`config.mk`:
```
export PLATFORM = ihp-sg13g2
export DESIGN_NAME = led_pattern_sequencer
export DESIGN_NICKNAME = d
export VERILOG_FILES = /design/src/rtl/led_pattern_sequencer.sv
export SDC_FILE = /design/constraint.sdc
export NUM_CORES = 1
export LEC_CHECK = 0
export ABC_CLOCK_PERIOD_IN_PS = 1200
export CAP_MARGIN = 20
export CORE_UTILIZATION = 40
export CTS_BUF_LIST = sg13g2_buf_8 sg13g2_buf_16
export CTS_CLUSTER_SIZE = 5
export DETAILED_ROUTE_END_ITERATION = 10
export DONT_BUFFER_PORTS = 1
export GPL_TIMING_DRIVEN = 0
export MAX_ROUTING_LAYER = Metal4
export PLACE_DENSITY_LB_ADDON = 0.12
export SLEW_MARGIN = 20
export SYNTH_ARGS = -nofsm -noshare
export SYNTH_HDL_FRONTEND = slang
export SYNTH_SLANG_ARGS = --single-unit
```
`constraint.sdc`:
```
create_clock -name CLOCK_50 -period 1.2 [get_ports CLOCK_50]
set_input_delay 0.18 -clock CLOCK_50 [delete_from_list [all_inputs] [get_ports CLOCK_50]]
set_output_delay 0.18 -clock CLOCK_50 [all_outputs]
set_load 0.01 [all_outputs]
```
`src/rtl/led_pattern_sequencer.sv`:
```
// led_pattern_sequencer
//
// Plays a 16-bit blink pattern on a light. Each bit is shown for one step.
// A step is any change of the slow TICK_IN level, and STEP_DIV steps are
// grouped into one pattern advance. Steps 0..LENGTH are played, either once
// or looping.
//
// Ports
//   CLOCK_50   : system clock; all flops use its rising edge
//   RESET_N    : asynchronous active-low reset
//   TICK_IN    : slow toggling level; both edges count as a step
//   START      : one-cycle request to begin playing (ignored while running)
//   STOP       : one-cycle request to abort; wins over START and over an advance
//   PATTERN    : blink pattern, bit i = light state for step i
//   LENGTH     : last step index to play
//   REPEAT     : 1 = loop the pattern, 0 = play once
//   ON_LIGHT   : registered light drive
//   OFF_LIGHT  : inverse of ON_LIGHT
//   BUSY       : high while the pattern is playing
//   DONE       : one-cycle pulse at the end of each pattern pass
module led_pattern_sequencer #(
   parameter int unsigned STEP_DIV = 1
) (
   input  logic        CLOCK_50,
   input  logic        RESET_N,
   input  logic        TICK_IN,
   input  logic        START,
   input  logic        STOP,
   input  logic [15:0] PATTERN,
   input  logic [3:0]  LENGTH,
   input  logic        REPEAT,
   output logic        ON_LIGHT,
   output logic        OFF_LIGHT,
   output logic        BUSY,
   output logic        DONE
);

   typedef enum logic {
      IDLE = 1'b0,
      RUN  = 1'b1
   } state_t;

   localparam logic [7:0] DIV_LAST = 8'(STEP_DIV - 1);

   state_t      state_q, state_d;
   logic        tick_sync1, tick_sync2, tick_prev;
   logic [1:0]  arm_cnt;
   logic        step;
   logic        advance;
   logic [7:0]  div_q, div_d;
   logic [3:0]  index_q, index_d;
   logic [15:0] pat_q, pat_d;
   logic [3:0]  len_q, len_d;
   logic        on_q, on_d;
   logic        done_q, done_d;

   // Two-flop synchronizer plus a history register for edge detection.
   // The step pulse itself is registered, so a TICK_IN change captured at
   // edge k shows up as step in the cycle after edge k+2. arm_cnt keeps
   // step quiet for the first three cycles after reset release, so a
   // TICK_IN that is already high at release is not mistaken for an edge.
   always_ff @(posedge CLOCK_50 or negedge RESET_N) begin
      if (!RESET_N) begin
         tick_sync1 <= 1'b0;
         tick_sync2 <= 1'b0;
         tick_prev  <= 1'b0;
         arm_cnt    <= 2'd0;
         step       <= 1'b0;
      end else begin
         tick_sync1 <= TICK_IN;
         tick_sync2 <= tick_sync1;
         tick_prev  <= tick_sync2;
         if (arm_cnt != 2'd3) begin
            arm_cnt <= arm_cnt + 2'd1;
         end
         step <= (tick_sync2 ^ tick_prev) & (arm_cnt == 2'd3);
      end
   end

   // State and datapath registers.
   always_ff @(posedge CLOCK_50 or negedge RESET_N) begin
      if (!RESET_N) begin
         state_q <= IDLE;
         div_q   <= 8'd0;
         index_q <= 4'd0;
         pat_q   <= 16'd0;
         len_q   <= 4'd0;
         on_q    <= 1'b0;
         done_q  <= 1'b0;
      end else begin
         state_q <= state_d;
         div_q   <= div_d;
         index_q <= index_d;
         pat_q   <= pat_d;
         len_q   <= len_d;
         on_q    <= on_d;
         done_q  <= done_d;
      end
   end

   // Next-state logic. The light register follows the current index, so an
   // index change becomes visible one cycle later. The exceptions are START,
   // which loads PATTERN[0] directly so the first step shows up at once, and
   // any return to IDLE, which blanks the light on the same edge. STOP is
   // checked before advance so an abort never produces a DONE pulse.
   always_comb begin
      state_d = state_q;
      div_d   = div_q;
      index_d = index_q;
      pat_d   = pat_q;
      len_d   = len_q;
      on_d    = 1'b0;
      done_d  = 1'b0;
      advance = 1'b0;
      case (state_q)
         IDLE: begin
            div_d   = 8'd0;
            index_d = 4'd0;
            if (START && !STOP) begin
               state_d = RUN;
               pat_d   = PATTERN;
               len_d   = LENGTH;
               on_d    = PATTERN[0];
            end
         end
         RUN: begin
            on_d = pat_q[index_q];
            if (step) begin
               if (div_q == DIV_LAST) begin
                  advance = 1'b1;
                  div_d   = 8'd0;
               end else begin
                  div_d = div_q + 8'd1;
               end
            end
            if (STOP) begin
               state_d = IDLE;
               on_d    = 1'b0;
               div_d   = 8'd0;
               index_d = 4'd0;
            end else if (advance) begin
               if (index_q == len_q) begin
                  done_d  = 1'b1;
                  index_d = 4'd0;
                  if (!REPEAT) begin
                     state_d = IDLE;
                     on_d    = 1'b0;
                  end
               end else begin
                  index_d = index_q + 4'd1;
               end
            end
         end
         default: begin
            state_d = IDLE;
         end
      endcase
   end

   assign ON_LIGHT  = on_q;
   assign OFF_LIGHT = ~on_q;
   assign BUSY      = (state_q == RUN);
   assign DONE      = done_q;

endmodule

```
==> results.yml, run 1 <==
run_status:
  run_status: "finished, final reports clean"
timing:
  max_freq_mhz: 880
  layout_worst_path_cycle_share: 0.947
  layout_setup_ws_ns: 0.0636
  timing.final.hold_violations: 0
  drv_slew: 0
  drv_fanout: 0
  setup_viol: 0
  skew_ns: 0.00323
  timing.hold.ws_ns: 0.0377
  slew-limit-headroom: 0.919
  tns_ns: 0
  worst_pin_slew_ns: 0.202
  finalWorstPathRequiredPeriod_ns: 1.14
worst_setup_path:
  endpoint_kind: "flip-flop"
  max_stage_delay_ns: 0.22
  required_ns: 1.25
  cp_max_fo: 8
  timing.critical_path.mode_cell: "o21ai_1"
  worstPathArrival_ns: 1.18
  rr_worst_depth: 8
  crit_chain: "buf_8 > buf_4 > xor2_1 > nor4_2 > buf_1 > nor3_1 > o21ai_1 > o21ai_1"
  startpoint_type: "flip-flop"
  crit_type: "flip-flop to flip-flop"
  crit_slowest_cell: "nor4_2"
yosys:
  synth_compound_area_frac: 0.0588
  syn_area_per_cell_um2: 20.9
  synth.area.mux_share: 0.118
  yosys.area_share.simple: 0.138
  yosys-top-cells-area: "dfrbpq_1, mux2_1, o21ai_1"
  synth_comb_area_leader: "simple AND/OR/NAND/NOR gates"
  synth_flop_cell: "dfrbpq_1"
  synthXorXnorAreaFrac: 0.0556
  syn-cell-area_um2: 3390
  postSynthCellCount: 162
  synth_common_cells: "dfrbpq_1, mux2_1, nor2_1, o21ai_1, xor2_1"
  yosysMostFrequentCell: "dfrbpq_1"
  synth_cell_type_count: 27
  synth.yosys.seq_area_share: 0.592
  yosysWarnings: 1
  synth_top_area_frac: 0.592
  syn-num-nets: 188
  ys_seq_elements: 41
  yosysTopAreaCell: "dfrbpq_1"
cells_and_area:
  layout.nets: 212
  drive_above_1_share: 0.126
  regArea_um2: 2010
  antennaDiodeCount: 0
  fill_cells: 467
  fin_cells: 191
  multiInputGateArea_um2: 1260
  syn_to_final_growth_pct: 10.7
clock_network:
  path_clk_slew_ns: 0.03
  tritoncts: "done"
  cts.sinks: 41
  cts_max_level: 3
  clk_path_buf_depth: 2
  cts_root_buffer: "buf_8"
  clock_latency_ns: 0.17
  cts_made_buffers: 9
drt:
  wl_um: 5350
  routedWlPerCell_um: 28.0
  drtIter0Drc: 62
  drc_errors: 0
  drtAntennaViolNets: 0
  via_per_inst: 6.26
  num_vias: 1196
  drtPass1Iterations: 4
die:
  die_h_um: 127
  dieArea_um2: 16200
  core_um2: 7970
  start_util: 0.426
  nWellTaps: 0
  num_rows: 23
  die_x_um: 127
  ioPinCount: 30
place:
  port_buffers: 0
  hpwl_um: 3810
  gp_congestion: 0.605
  post-place-cells: 168
  place_ws_ns: -0.0386
min_path:
  hp-class: "input port to flip-flop"
  hold_path_depth: 0
power:
  total_power_mw: 3.28
  power_density_nw_per_um2: 874
  vdd_drop_max_mv: 5.36
  cellLeakagePower_nw: 283
grt:
  overflow: 0
  grt_use_total: 0.0674
  grt_pass1_wl_um: 8210
  grt_max_degree: 42
  antenna_found_initial: 0
  grt_pass1_vias: 1273
flow_run:
  maxCapViolations: 0
## path summary, 6_finish.rpt
check                           start         end  slack (ns)
hold reg to reg            tick_sync1  tick_sync2        0.19
max in group asynchronous     RESET_N        step        1.07
hold / removal                TICK_IN  tick_sync1        0.04
min in group asynchronous     RESET_N    pat_q[1]        0.10
setup / recovery           index_q[1]  index_q[3]        0.06
setup reg to reg           index_q[1]  index_q[3]        0.06
## stage by stage
step	util	instance area (µm²)
finish	0.471	3760
global route	0.471	3760
floorplan	-	3390
global placement	0.426	3390
detailed placement	0.431	3440
CTS	0.463	3690
## worst max-delay path: cells and delay by family (launching register included)
kind	cells	cell delay (ns)
DFF	1	0.18
and+or+nand+nor	2	0.27
buffers and inverters	3	0.29
AOI/OAI and AO/OA	2	0.17
xor gates and xnor gates	1	0.11
## area by class of cell
| cell class | instances | area share |
|---|---|---|
| clock inverters | 7 | 0.0101 |
| flip-flops and latches | 41 | 0.535 |
| multi-input cells | 106 | 0.335 |
| clock buffers | 9 | 0.0565 |
| repair buffers | 13 | 0.0285 |
| inverters | 8 | 0.0116 |
| plain buffers | 7 | 0.0227 |
## state kept, by name, indices dropped and copies added, names as in the netlist
signal / flops
DONE: 1
index_q: 4
len_q: 4
tick_sync2: 1
pat_q: 16
div_q: 8
tick_prev: 1
arm_cnt: 2
ON_LIGHT: 1
step: 1
tick_sync1: 1
BUSY: 1
## cells in the final DEF, fill, tap and decap left out, types with 4 or more instances in the layout
master     n
nand2_1    8
nor3_1     4
xor2_1     9
dfrbpq_1  40
nand2b_1   6
inv_1     15
xnor2_1    4
mux2_1    22
buf_2      5
nor2_1    14
nand3_1    5
buf_8     10
o21ai_1   15
buf_1     11
## kinds of logic after synthesis
kind of cell / after synthesis
buf+inv: 15
compound gates: 21
flops: 41
simple gates: 50
xor+xnor: 13
mux: 22
## timing repair
| action | CTS | global route |
|---|---|---|
| gates resized for setup | 2 | 5 |
| pin swaps | 1 | 4 |
| endpoints found under the setup margin | 18 | 12 |
| setup buffers | 0 | 7 |
| cloned | 0 | 0 |
| hold buffers | 0 | 0 |
## routing by layer
metal / share of wire / vias to the layer above / track usage / wire, µm
Metal5: 0 / - / - / 0
Metal4: 0.0088 / 0 / 0 / 47
Metal3: 0.44 / 15 / 0.0818 / 2370
Metal2: 0.55 / 545 / 0.116 / 2930
Metal1: - / 636 / - / -
## where the power goes
part	internal, mW	switching [mW]
Clock	0.568	0.369
Combinational	0.148	0.0974
Sequential	2.04	0.0601
Note: power is estimated with default switching activity, not from simulation.
==> run 2: changes to the inputs <==
PLACE_DENSITY_LB_ADDON = unset   (was 0.12)
==> run 2 against run 1 <==
Clock skew shrank 0.0014 ns. Maximum frequency grew 1.7%. Hold slack is essentially flat. Sequential share of layout area grew 0.29 points. Wire length shrank 3.0%. Cell area shrank 0.53%. Total power shrank 0.45%. Non-clock buffer count shrank 3. Clock power shrank 1%. First-iteration DRC count shrank 39%. Critical path depth shrank 2.
==> results.yml, run 2 (synthesis gave the netlist of run 1 again) <==
worst_setup_path:
  required_ns: 1.24
  worstPathArrival_ns: 1.16
  critical_path.top_delay_family: "simple AND/OR/NAND/NOR gates"
  cp_max_fo: 6
  max_stage_delay_ns: 0.21
  startpoint_type: "flip-flop"
  cp_num_buf_inv: 1
  endpoint_kind: "flip-flop"
  crit_chain: "nor4_2 > and4_1 > buf_2 > nor2_1 > o21ai_1 > o21ai_1"
  crit_type: "flip-flop to flip-flop"
  crit_slowest_cell: "dfrbpq_1"
  timing.critical_path.mode_cell: "o21ai_1"
cells_and_area:
  final_area_um2: 3740
  layout.nets: 209
  drive_above_1_share: 0.133
  largest_reg_flops: 16
  top_register: "pat_q"
  utilization: 0.469
  fill_cells: 456
  regArea_um2: 2010
  final_common_cell: "dfrbpq_1"
  antennaDiodeCount: 0
  multiInputGateArea_um2: 1260
  largestRegisters: "pat_q x16, div_q x8"
  syn_to_final_growth_pct: 10.1
  final_cell_mix: "dfrbpq_1, mux2_1, inv_1, o21ai_1, nor2_1"
grt:
  overflow: 0
  grt_use_total: 0.0658
  metal3_usage: 0.0803
  grt_max_degree: 42
  grt_pass1_wl_um: 8050
  metal2_usage: 0.112
  grt_util_metal4: 0
  grt_busiest_layer: "Metal2"
  antenna_found_initial: 0
  grt_pass1_vias: 1233
timing:
  setup_viol: 0
  timing.final.hold_violations: 0
  tns_ns: 0
  layout_worst_path_cycle_share: 0.931
  finalWorstPathRequiredPeriod_ns: 1.12
  slew-limit-headroom: 0.907
  worst_pin_slew_ns: 0.232
  max_freq_mhz: 895
  rsz0062_at_grt: "no"
  drv_slew: 0
  skew_ns: 0.00187
  layout_setup_ws_ns: 0.0827
  drv_fanout: 0
flow_run:
  maxCapViolations: 0
clock_network:
  path_clk_slew_ns: 0.03
  cts_made_buffers: 9
  clk_path_buf_depth: 2
  cts_root_buffer: "buf_8"
  tritoncts: "done"
  cts.sinks: 41
  clock_latency_ns: 0.17
  cts_max_level: 3
die:
  num_rows: 23
  start_util: 0.426
  die_h_um: 127
  ioPinCount: 30
  dieArea_um2: 16200
  nWellTaps: 0
  core_um2: 7970
  die_x_um: 127
drt:
  routedWlPerCell_um: 27.6
  via_per_inst: 6.37
  drtPass1Iterations: 4
  wl_um: 5190
  drtIter0Drc: 38
  drc_errors: 0
  drtAntennaViolNets: 0
  num_vias: 1197
place:
  place_area_um2: 3440
  gp_congestion: 0.609
  place_ws_ns: -0.0420
  hpwl_um: 3740
  port_buffers: 0
power:
  vdd_drop_max_mv: 4.10
  power_density_nw_per_um2: 875
  cellLeakagePower_nw: 285
min_path:
  hp-class: "input port to flip-flop"
run_status:
  run_status: "finished, final reports clean"
run 2: cell types whose count changed in the layout (fill, tap and decap cells not counted):
cell and delta:
buf_1 -4, buf_2 +1
run 2: through the flow:
stage,cells,power [mW],hold WS (ns)
6_report,188,3.27,0.0378
3_5_place_dp,168,2.35,0.186
4_1_cts,184,3.28,0.0284
3_3_place_gp,162,2.34,0.185
5_1_grt,188,3.38,0.0204
2_1_floorplan,162,2.29,0.184
run 2: layout make-up:
type	count	area share
sequential	41	0.538
multi-input combinational	106	0.337
clock buffer	9	0.0568
timing repair buffer	10	0.0233
buffer	7	0.0228
inverter	8	0.0117
clock inverter	7	0.0102
run 2: repair_timing:
action,in CTS,in global routing
hold buffers,0,0
gates resized for setup,2,5
setup buffers,0,4
gates cloned,0,0
setup endpoints to repair,5,17
pin swaps,1,8
run 2: worst paths after layout:
kind	startpoint	end	slack (ns)	depth (start not counted)
worst min-delay path	TICK_IN	tick_sync1	0.04	0
worst max register to register	div_q[3]	index_q[1]	0.08	6
worst max-delay path	div_q[3]	index_q[1]	0.08	6
max in group asynchronous	RESET_N	div_q[2]	1.06	0
min in group asynchronous	RESET_N	pat_q[8]	0.11	0
worst min register to register	tick_sync1	tick_sync2	0.19	0
run 2: power by group:
part,internal [mW],total [mW],switching [mW]
clock,0.568,0.926,0.358
combinational,0.146,0.238,0.0921
sequential,2.04,2.10,0.0632
run 2: worst register-to-register path, stage delays in order (launching register included):
cell and delay, ns:
dfrbpq_1 0.21, nor4_2 0.17, and4_1 0.18, buf_2 0.11, nor2_1 0.11, o21ai_1 0.14, o21ai_1 0.07
run 2: layer usage:
layer / vias to the layer above / share of wire / routed length (µm)
Metal2: 550 / 0.52 / 2700
Metal3: 10 / 0.47 / 2450
Metal5: - / 0 / 0
Metal4: 0 / 0.0073 / 38
Metal1: 637 / - / -
==> run 3: changes to the inputs <==
--- a/config.mk
+++ b/config.mk
@@ -9,2 +9,3 @@
 export CAP_MARGIN = 20
+export CORE_ASPECT_RATIO = 0.8
 export CORE_UTILIZATION = 40
==> constraint.sdc (replaced) <==
create_clock -name CLOCK_50 -period 1.2 [get_ports CLOCK_50]
set_input_delay 0.36 -clock CLOCK_50 [delete_from_list [all_inputs] [get_ports CLOCK_50]]
set_output_delay 0.36 -clock CLOCK_50 [all_outputs]
set_load 0.01 [all_outputs]
==> run 3 against run 2 <==
Critical endpoint is now ON_LIGHT. Via count fell by 1.3%. Clock power barely moved. Critical path type unchanged. Total power rose by 0.13%. First-iteration DRC count rose by 71%.
==> results.yml, run 3 (synthesis gave the netlist of run 1 again) <==
drt:
  num_vias: 1181
  drc_errors: 0
  via_per_inst: 6.28
  drtIter0Drc: 65
  route.metal3.wl_um: 2440
  drtAntennaViolNets: 0
  drtPass1Iterations: 4
  routedWlPerCell_um: 27.8
  metal4_length_um: 56
  wl_um: 5230
  metal2_length_um: 2730
cells_and_area:
  largest_reg_flops: 16
  layout.nets: 209
  top_register: "pat_q"
  antennaDiodeCount: 0
  fill_cells: 474
  final_cell_mix: "dfrbpq_1, mux2_1, inv_1, o21ai_1, nor2_1"
  drive_above_1_share: 0.122
  utilization: 0.460
  syn_to_final_growth_pct: 10.0
  final_common_cell: "dfrbpq_1"
  largestRegisters: "pat_q x16, div_q x8"
  fin_cells: 188
power:
  power_density_nw_per_um2: 877
  comb_power_share: 0.074
  total_power_mw: 3.27
  intPower_mw: 2.75
  vdd_drop_max_mv: 7.30
  power.switching_mw: 0.518
  cellLeakagePower_nw: 293
  swShare: 0.158
  seqPwrFrac: 0.644
  clkPwrFrac: 0.282
clock_network:
  cts_max_level: 3
  cts_root_buffer: "buf_8"
  cts_made_buffers: 9
  path_clk_slew_ns: 0.03
  cts_hold_buf: 0
  clk_path_buf_depth: 2
  cts.sinks: 41
  tritoncts: "done"
  clock_latency_ns: 0.17
grt:
  overflow: 0
  grt_pass1_vias: 1261
  grt_max_degree: 42
  grt_pass1_wl_um: 8290
  antenna_found_initial: 0
  grt_use_total: 0.0650
timing:
  drv_fanout: 0
  worst_pin_slew_ns: 0.228
  setup_viol: 0
  tns_ns: 0
  drv_slew: 0
  slew-limit-headroom: 0.909
  layout_worst_path_cycle_share: 0.945
  finalWorstPathRequiredPeriod_ns: 1.13
  rsz0062_at_grt: "no"
  timing.final.hold_violations: 0
  max_freq_mhz: 882
  skew_ns: 0.00191
  layout_setup_ws_ns: 0.0656
die:
  die_h_um: 117
  start_util: 0.418
  ioPinCount: 30
  dieArea_um2: 16200
  num_rows: 21
  die_x_um: 138
  core_um2: 8120
  nWellTaps: 0
place:
  hpwl_um: 3860
  port_buffers: 0
  gp_congestion: 0.641
  post-place-cells: 168
  place_ws_ns: -0.0898
worst_setup_path:
  cp_max_fo: 8
  crit_type: "flip-flop to flip-flop"
  worstPathArrival_ns: 1.18
  endpoint_kind: "flip-flop"
  max_stage_delay_ns: 0.18
  cp_num_buf_inv: 3
  timing.critical_path.mode_cell: "o21ai_1"
  crit_slowest_cell: "dfrbpq_1"
  crit_chain: "buf_8 > buf_4 > xor2_1 > nor4_2 > buf_2 > nand2_2 > o21ai_1 > o21ai_1"
  rr_startpoint: "index_q[1]"
  r2r_slack_ns: 0.07
  required_ns: 1.25
  cp-startpoint: "index_q[1]"
  critical_path.top_delay_family: "buffers and inverters"
  startpoint_type: "flip-flop"
min_path:
  hp-class: "flip-flop to flip-flop"
  worstHoldStart: "tick_sync1"
flow_run:
  maxCapViolations: 0
run_status:
  run_status: "finished, final reports clean"
==> run 3: cell count changes in the layout (fill, tap and decap cells not counted) <==
cell   change
buf_2      -2
buf_1      +2
==> run 3: path summary, 6_finish.rpt <==
kind | endpoint | cells after the start
max | ON_LIGHT | 8
min | tick_sync2 | 0
max reg2reg | ON_LIGHT | 8
min reg2reg | tick_sync2 | 0
max in group asynchronous | div_q[3] | 0
min in group asynchronous | pat_q[2] | 0
==> run 3: power groups by stage <==
stage / Clock (mW) / Combinational (mW) / Sequential, mW
after detailed placement: 0 / 0.231 / 2.13
after floorplan: 0 / 0.196 / 2.10
after global placement: 0 / 0.218 / 2.12
final: 0.923 / 0.242 / 2.11
after global routing: 0.999 / 0.263 / 2.12
after CTS: 0.935 / 0.234 / 2.11
==> run 3: worst reg2reg max path, delay by kind of cell, from the launching register on <==
family | cells | stage delay (ns)
buffers and inverters | 3 | 0.30
AO/OA/AOI/OAI | 2 | 0.22
AND/OR/NAND/NOR | 2 | 0.20
flip-flops | 1 | 0.18
XOR/XNOR | 1 | 0.11
==> run 3: stage by stage <==
stage	instance area [µm²]	hold WS (ns)
after floorplan	3390	0.184
after global placement	3390	0.186
after detailed placement	3440	0.184
after CTS	3690	0.192
after global routing	3730	0.196
final	3730	0.192
==> run 3: area by class of cell <==
type                       instances  area [µm²]  area share
buffer                             7        85.3      0.0228
clock buffer                       9         212      0.0569
clock inverter                     7        38.1      0.0102
inverter                           8        43.5      0.0117
multi-input combinational        106        1260       0.337
sequential                        41        2010       0.539
timing repair buffer              10        83.5      0.0224
==> run 3: repair_timing <==
action / 4_1_cts / 5_1_grt
pin swaps: 1 / 3
resized for setup: 1 / 4
setup endpoints to repair: 4 / 19
setup buffers: 0 / 4
==> run 3: metal layers <==
metal,share of wire,track usage
Metal3,0.47,0.0770
Metal4,0.011,0
Metal2,0.52,0.114
Metal5,0,-
